$ cat src/rtl/conv_clause_array.sv
// Convolution clause stage: one trained clause evaluated over a window
// stream on parallel PEs, with a registered forward path for chaining.
module conv_clause_array #(
  parameter int NUM_PE = 8,
  parameter int IMG_W = 32,
  parameter int IMG_H = 32,
  parameter int PATCH_MAX = 7,
  localparam int P2 = PATCH_MAX * PATCH_MAX,
  localparam int CLAUSE_W = 2 * (IMG_H + IMG_W + P2)
) (
  input  logic                    clk,
  input  logic                    rst,
  input  logic                    img_rst,
  input  logic [2:0]              cfg_patch_size,
  input  logic [CLAUSE_W-1:0]     clause_in,
  input  logic                    clause_valid,
  output logic                    clause_ready,
  input  logic                    win_valid,
  input  logic                    win_last,
  input  logic [NUM_PE-1:0]       win_pe_en,
  input  logic [NUM_PE*P2-1:0]    win_patch,
  input  logic [IMG_W-1:0]        win_x,
  input  logic [NUM_PE*IMG_H-1:0] win_y,
  input  logic                    prev_clause_op,
  output logic                    clause_op,
  output logic                    clause_done,
  output logic                    busy,
  output logic                    fwd_valid,
  output logic                    fwd_last,
  output logic [NUM_PE-1:0]       fwd_pe_en,
  output logic [NUM_PE*P2-1:0]    fwd_patch,
  output logic [IMG_W-1:0]        fwd_x,
  output logic [NUM_PE*IMG_H-1:0] fwd_y
);

  localparam int XO = IMG_H;
  localparam int YEO = IMG_H + IMG_W;
  localparam int XEO = 2 * IMG_H + IMG_W;
  localparam int LIO = 2 * (IMG_H + IMG_W);
  localparam int LEO = LIO + P2;

  typedef enum logic [1:0] {IDLE, ARMED, FLUSH, DONE} state_t;

  state_t state;
  logic [CLAUSE_W-1:0] clause_q;
  logic [2:0] ps_q;
  logic acc;
  logic flush_cnt;

  logic [IMG_H-1:0] y_inc, y_exc, ydc;
  logic [IMG_W-1:0] x_inc, x_exc, xdc;
  logic [P2-1:0] lit_inc, lit_exc, lit_dc;

  logic [NUM_PE-1:0] lit_hit;
  logic [NUM_PE-1:0] pe_hit;
  logic x_hit;
  logic beat_hit;

  logic s1_valid;
  logic [NUM_PE-1:0] s1_lit;
  logic [NUM_PE-1:0] s1_pe_en;
  logic [IMG_W-1:0] s1_x;
  logic [NUM_PE*IMG_H-1:0] s1_y;

  assign y_inc = clause_q[0 +: IMG_H];
  assign x_inc = clause_q[XO +: IMG_W];
  assign y_exc = clause_q[YEO +: IMG_H];
  assign x_exc = clause_q[XEO +: IMG_W];
  assign lit_inc = clause_q[LIO +: P2];
  assign lit_exc = clause_q[LEO +: P2];

  assign clause_ready = (state == IDLE);
  assign busy = (state != IDLE);

  // Don't-care masks for cells outside the active patch / positions
  always_comb begin
    lit_dc = '0;
    xdc = '0;
    ydc = '0;
    for (int r = 0; r < PATCH_MAX; r++)
      for (int c = 0; c < PATCH_MAX; c++)
        lit_dc[r*PATCH_MAX+c] = (r >= int'(ps_q)) || (c >= int'(ps_q));
    for (int i = 0; i < IMG_W; i++)
      xdc[i] = i > IMG_W - int'(ps_q);
    for (int i = 0; i < IMG_H; i++)
      ydc[i] = i > IMG_H - int'(ps_q);
  end

  // Stage-1 literal match per PE
  always_comb begin
    lit_hit = '0;
    for (int k = 0; k < NUM_PE; k++)
      lit_hit[k] =
        (&(win_patch[k*P2 +: P2] | ~lit_inc | lit_dc)) &
        (&(~win_patch[k*P2 +: P2] | ~lit_exc | lit_dc));
  end

  // Stage-2 position match and beat result
  always_comb begin
    pe_hit = '0;
    for (int k = 0; k < NUM_PE; k++)
      pe_hit[k] = s1_pe_en[k] & s1_lit[k] &
        (&(s1_y[k*IMG_H +: IMG_H] | ~y_inc | ydc)) &
        (&(~s1_y[k*IMG_H +: IMG_H] | ~y_exc | ydc));
    x_hit = (&(s1_x | ~x_inc | xdc)) & (&(~s1_x | ~x_exc | xdc));
    beat_hit = s1_valid & x_hit & (|pe_hit);
  end

  // Stage-1 valid; only beats seen while armed enter the pipe
  always_ff @(posedge clk) begin
    if (rst || img_rst) s1_valid <= 1'b0;
    else s1_valid <= win_valid && (state == ARMED);
  end

  // Stage-1 data registers
  always_ff @(posedge clk) begin
    s1_lit <= lit_hit;
    s1_pe_en <= win_pe_en;
    s1_x <= win_x;
    s1_y <= win_y;
  end

  // Clause sequencing FSM and OR accumulator
  always_ff @(posedge clk) begin
    if (rst) begin
      state <= IDLE;
      clause_q <= '0;
      ps_q <= '0;
      acc <= 1'b0;
      flush_cnt <= 1'b0;
      clause_op <= 1'b0;
      clause_done <= 1'b0;
    end else if (img_rst) begin
      state <= IDLE;
      acc <= 1'b0;
      flush_cnt <= 1'b0;
      clause_op <= 1'b0;
      clause_done <= 1'b0;
    end else begin
      clause_done <= 1'b0;
      clause_op <= 1'b0;
      if (beat_hit) acc <= 1'b1;
      unique case (state)
        IDLE: begin
          if (clause_valid) begin
            clause_q <= clause_in;
            if (cfg_patch_size == 3'd0 || int'(cfg_patch_size) > PATCH_MAX)
              ps_q <= 3'(PATCH_MAX);
            else
              ps_q <= cfg_patch_size;
            state <= ARMED;
          end
        end
        ARMED: begin
          if (win_valid && win_last) begin
            state <= FLUSH;
            flush_cnt <= 1'b0;
          end
        end
        FLUSH: begin
          if (flush_cnt) begin
            state <= DONE;
            clause_done <= 1'b1;
            clause_op <= acc | beat_hit | prev_clause_op;
          end else begin
            flush_cnt <= 1'b1;
          end
        end
        DONE: begin
          state <= IDLE;
          acc <= 1'b0;
        end
      endcase
    end
  end

  // Forward path: one-cycle copy of the window stream
  always_ff @(posedge clk) begin
    if (rst) begin
      fwd_valid <= 1'b0;
      fwd_last <= 1'b0;
      fwd_pe_en <= '0;
      fwd_patch <= '0;
      fwd_x <= '0;
      fwd_y <= '0;
    end else begin
      fwd_valid <= win_valid;
      fwd_last <= win_last;
      fwd_pe_en <= win_pe_en;
      fwd_patch <= win_patch;
      fwd_x <= win_x;
      fwd_y <= win_y;
    end
  end

endmodule

$ cat config.mk
export PLATFORM = asap7
export DESIGN_NAME = conv_clause_array
export DESIGN_NICKNAME = d
export VERILOG_FILES = /design/src/rtl/conv_clause_array.sv
export SDC_FILE = /design/constraint.sdc
export NUM_CORES = 2
export LEC_CHECK = 0
export BUFFER_PORTS_ARGS = -buffer_cell BUFx2_ASAP7_75t_R
export CAP_MARGIN = 25
export CORE_AREA = 1 1 54.9 55.1
export CORNER = BC
export CTS_CLUSTER_SIZE = 14
export DETAILED_ROUTE_END_ITERATION = 10
export DIE_AREA = 0 0 55.9 56.1
export GPL_TIMING_DRIVEN = 0
export HOLD_SLACK_MARGIN = 12.0
export RECOVER_POWER = 50
export SYNTH_ARGS = -nofsm -noshare
export SYNTH_HDL_FRONTEND = slang
export SYNTH_SLANG_ARGS = --single-unit
$ cat constraint.sdc
# times in ps, capacitances in fF
create_clock -name clk -period 230 [get_ports clk]
set_input_delay 34.5 -clock clk [delete_from_list [all_inputs] [get_ports clk]]
set_output_delay 34.5 -clock clk [all_outputs]
set_load 3 [all_outputs]
# Word-level counts from Yosys, hierarchy flattened
# Cells that the tools add are included.
word_totals:
  input_bits: 924
  regBits: 1230
  word_cells: 273
  out_inout_bits: 694
classes:
  mux: 8
  add_sub_neg: 1
  n_reduce_logical: 70
  bitwise_logic: 131
  n_eq_ne: 6
  n_lt_le_gt_ge: 39
ops:
  columns: ["cell", "count"]
  rows:
  - ["$or 49x49->49", 32]
  - ["$or 32x32->32", 36]
  - ["$reduce_and 49->1", 16]
  - ["$reduce_and 32->1", 18]
  - ["$not 49->49", 10]
  - ["$not 32->32", 13]
  - ["$gt 6x7->1 const A", 16]
  - ["$gt 5x7->1 const A", 8]
  - ["$and 1x1->1", 35]
  - ["$gt 4x7->1 const A", 4]
  - ["$logic_or 1x1->1", 22]
  - ["$gt 3x7->1 const A", 2]
  - ["$ge 3x3->1 const A", 3]
  - ["$pmux 2 s4", 1]
  - ["$reduce_or 8->1", 1]
  - ["$gt 1x7->1 const A", 1]
  - ["$gt 2x7->1 const A", 1]
  - ["$sub 6x3->7 const A", 1]
  - ["$ge 1x3->1 const A", 2]
  - ["$ge 2x3->1 const A", 2]
  - ["$mux 2", 3]
  - ["$reduce_and 3->1", 2]
  - ["$reduce_or 3->1", 2]
  - ["$eq 2x2->1 const B", 2]
  - ["other kinds (15)", 22]

# Longest topological paths before layout
logic_depth:
  ltp_word: 10
  depth_mapped: 10
  depth_no_buf: 8

# Worst setup path before layout
# No wires, ideal clock.
synth_path:
  path_kind: "reg-to-reg"
  start: "register ps_q[1]"
  end: "register clause_op"
  period_less_slack_ps: 251.9
  t_required_ps: 214.9
  slack_ps: -21.9
  stages_incl_launch_ff: 10
  arrival_ps: 236.8
  setup_time_ps: 15.1
  path_buffers: 1
  cell_sequence: "DFFHQNx1 > BUFx6f > OR2x6 > OA211x2 > OR4x1 > OR5x1 > OR5x1 > OAI22x1 > OA31x2 > OA31x2"
synth_via:
  elab_chain_cells: 10
  elab_cells_between_ends: 91
  cone_classes: "add/sub (1); order compare (32); bitwise (39); reduce/logical (19)"
synth_lines:
  columns: ["element", "line_no", "source"]
  rows:
  - ["from (decl)", "46", "logic [2:0] ps_q;"]
  - ["from (signal assigned)", "148", "ps_q <= 3'(PATCH_MAX);"]
  - ["from (signal assigned)", "150", "ps_q <= cfg_patch_size;"]
  - ["$sub 6x3->7 *", "84, 86", null]
  - ["$gt 1x7->1 (tied with other cells)", "84, 86", null]
  - ["$or 32x32->32", "103", "(&(s1_y[k*IMG_H +: IMG_H] | ~y_inc | ydc)) &"]
  - ["$reduce_and 32->1", "103", null]
  - ["$and 1x1->1", "102", "pe_hit[k] = s1_pe_en[k] & s1_lit[k] &"]
  - ["$and 1x1->1", "103", null]
  - ["$reduce_or 8->1", "106", "beat_hit = s1_valid & x_hit & (|pe_hit);"]
  - ["$and 1x1->1 *", "106", null]
  - ["$or 1x1->1 * (2 in a row)", "164", "clause_op <= acc | beat_hit | prev_clause_op;"]
  - ["to (signal assigned)", "164", null]
  - ["to (decl)", "25", "output logic clause_op,"]
# Every way passes the cells marked *; elsewhere a longest branch is shown, timed or not.
# A chain may end at the register's enable or synchronous reset.

# Worst setup path after layout
layout_path:
  start: "register ps_q[2]"
  end: "register clause_op"
# The elaborated chain is that of the path after synthesis.

==> flow_metrics.tcl <==
set metrics [dict create \
    cts_buffers 102 \
    drtIter0Drc 1534 \
    clock_latency_ps 102 \
    wl_m3_um 21500 \
    drt_first_pass_iters 5 \
    dp_hpwl_um 33300 \
    die_area_um2 3140 \
    critPathMaxFanout 8 \
    yosys.area.top_type "DFFHQNx1" \
    min_period_over_period_pct 132 \
    drive_gt1_share_pct 66.9 \
    die_h_um 56.1 \
    portBuffers 1617 \
    worstPathArrival_ps 394 \
    synth_area_leaders "DFFHQNx1 (54%), AND2x2 (9.5%), INVx1 (6.5%), OA211x2 (5.6%), NAND2x1 (3.5%)" \
    hold_ws_ps -32.0 \
    design_area_um2 1100 \
    critical_path.max_stage_delay_ps 47 \
    coreArea_um2 2910 \
    fmax_ghz 3.29 \
    die_x_um 55.9 \
    grt_overflow_total 0 \
    ys_seq_elements 1230 \
    status "finished, violations left" \
    drcViolationCount 0 \
    rsz0062_at_grt "yes" \
    p_leak_nw 697 \
    dp_worst_setup_slack_ps -101 \
    synthAdderAreaFrac_pct 0 \
    grt_max_degree 17 \
    clkSlewWorstSetupHoldPaths_ps 12 \
    cp-end-kind "flip-flop" \
    htree_levels 3 \
    cp.required_ps 320 \
    clock-sinks 1230 \
    yosysWarnings 1 \
    synth-main-ff-cell "DFFHQNx1" \
    final_nets 10771 \
    seq_area_frac_synth_pct 53.7 \
    clk_path_buf_depth 4 \
    track_usage_pct 14.9 \
    num_rows 200 \
    total_power_mw 22.7 \
    grt_pass1_wl_um 51500 \
    cp_common_cell "AND5x1" \
    wl_m4_um 6200 \
    wl_m2_um 12200 \
    vias 75276 \
    routedWlPerCell_um 4.19 \
    synthArstFlopShare_pct 0 \
    setup_ws_ps -74.1 \
    routed_via_density 7.20 \
    fin_cells 10455 \
    io_pins 1618 \
    syn_nets 5801 \
    worstMarginPinSlew_ps 90.1 \
    path_class "reg2reg" \
    cts_root_buffer "BUFx16f" \
    synth_xor_area_share_pct 0 \
    slew_headroom_pct 71.9 \
    violations "negative hold slack, negative setup slack" \
    placed_cell_area_um2 804 \
    power_density_nw_per_um2 20700 \
    syn_to_final_growth_pct 64.4 \
    routabilityCongestion 0.671 \
    skew_ps 17.6 \
    syn_avg_cell_area_um2 0.137 \
    start_kind "flip-flop" \
    final_common_cell "BUFx2" \
    ant_nets 0 \
    synth_simple_gate_area_share_pct 19.4 \
    hold_violations 569 \
    synth_comb_area_leader "simple AND/OR/NAND/NOR gates" \
    setup_viol 33 \
    synthCells 4877 \
    cp_cell_sequence "BUFx6f > NAND2x1 > OR3x1 > AND5x1 > AND5x1 > AND5x1 > OR4x1 > OA31x2 > OA31x2" \
    ys_types 36 \
    multi_input_area_um2 252 \
    holdCritPathClass "in2reg" \
    maxSlewViolCount 0 \
    insertedDiodeCount 0 \
    mostFrequentLayoutCells "BUFx2 (4987), DFFHQNx1 (1226), INVx1 (983)" \
    post-place-cells 7096 \
    ir_worst_vdd_mv 12.5 \
    seq_area_um2 359 \
    period_needed_ps 304 \
    maxCapViolCount 0 \
    wl_um 43800 \
    cp_slowest_cell "DFFHQNx1" \
    synth_compound_area_share_pct 17.9 \
    utilization_pct 37.8 \
    grt_pass1_vias 57637 \
    tritoncts "done" \
    fillers 12427 \
    start_util_pct 23.0 \
    synth_area_um2 668 \
    synth.top_cell.area_share_pct 53.7 \
]
## layout make-up
cell class | instances | share of cell area, %
flip-flops and latches | 1230 | 32.7
multi-input cells | 2431 | 22.9
inverters | 988 | 3.95
repair buffers | 4869 | 32.7
well taps | 602 | 1.60
clock inverters | 2 | 0.0850
plain buffers | 225 | 1.94
clock buffers | 108 | 4.12
## stage by stage
step                TNS, ps  hold WS [ps]
global route          -1405         -40.2
floorplan             -40.2          25.3
CTS                    -923         -63.9
detailed placement   -11707          37.1
global placement     -11156          37.2
finish                 -668         -32.0
## power by group
| group | internal (mW) | switching [mW] |
|---|---|---|
| logic | 2.44 | 2.25 |
| registers | 8.40 | 0.289 |
| clock network | 6.01 | 3.29 |
| total | 16.9 | 5.83 |
## worst max-delay path: cells and delay by family (launching register included)
family	cells	cell delay (ps)
flip-flops	1	47
AND/OR/NAND/NOR	6	174
buffers and inverters	1	22
AO/OA/AOI/OAI	2	49
## kinds of logic (layout without fill, tap and decap cells)
logic type,count (synthesis),in the layout
compound gates,981,981
buf+inv,1216,6192
flops,1230,1230
simple gates,1450,1450
## cells in the mapped netlist, types with 2 or more instances
library cell and n:
AND2x2 722, AND3x1 10, AND4x1 30, AND5x1 16
AO21x1 156, AO221x1 79, AO222x2 2, AO22x1 78
AO32x1 3, AOI211x1 9, AOI21x1 10, AOI22x1 43
BUFx2 223, BUFx3 2, BUFx6f 2, DFFHQNx1 1230
INVx1 988, NAND2x1 271, NOR2x1 137, NOR3x1 4
OA211x2 320, OA21x2 84, OA222x2 7, OA22x2 48
OA31x2 2, OAI21x1 23, OAI22x1 115, OR2x2 146
OR3x1 22, OR4x1 71, OR5x1 19
## worst paths after layout
path | slack (ps) | from | to | cells past startpoint
worst min register to register | 49 | acc$_SDFFE_PP0P_ | acc$_SDFFE_PP0P_ | 2
worst max register to register | -74 | ps_q[2]$_SDFFE_PP0P_ | clause_op$_SDFF_PP0_ | 9
worst max-delay path | -74 | ps_q[2]$_SDFFE_PP0P_ | clause_op$_SDFF_PP0_ | 9
worst min-delay path | -32 | win_y[26] | s1_y[26]$_DFF_P_ | 3
## what timing repair did
action,4_1_cts,5_1_grt
pin swaps,20,25
gates cloned,3,4
hold buffers,1449,1746
setup endpoints to repair,222,102
setup buffers,31,23
endpoints found under the hold margin,1230,1069
gates resized for setup,182,77
## layer usage
layer  vias to the layer above  share of wire (%)  GRT usage, %
M4                        2008                 14          7.75
M2                       39344                 28          26.3
M5                          51                8.7          7.94
M1                       25495                  -             -
M3                        8356                 49          31.1
M6                          22              0.055        0.0697
M7                           -               0.23         0.349
## registers in the layout, indices dropped and copies added, names as in the netlist
name         count
flush_cnt        1
fwd_y          256
fwd_patch      392
s1_lit           8
fwd_last         1
s1_valid         1
fwd_valid        1
fwd_pe_en        8
s1_y           256
acc              1
s1_pe_en         8
s1_x            32
fwd_x           32
clause_op        1
ps_q             3
state            2
clause_q       226
clause_done      1
(Power assumes the default switching activity.)
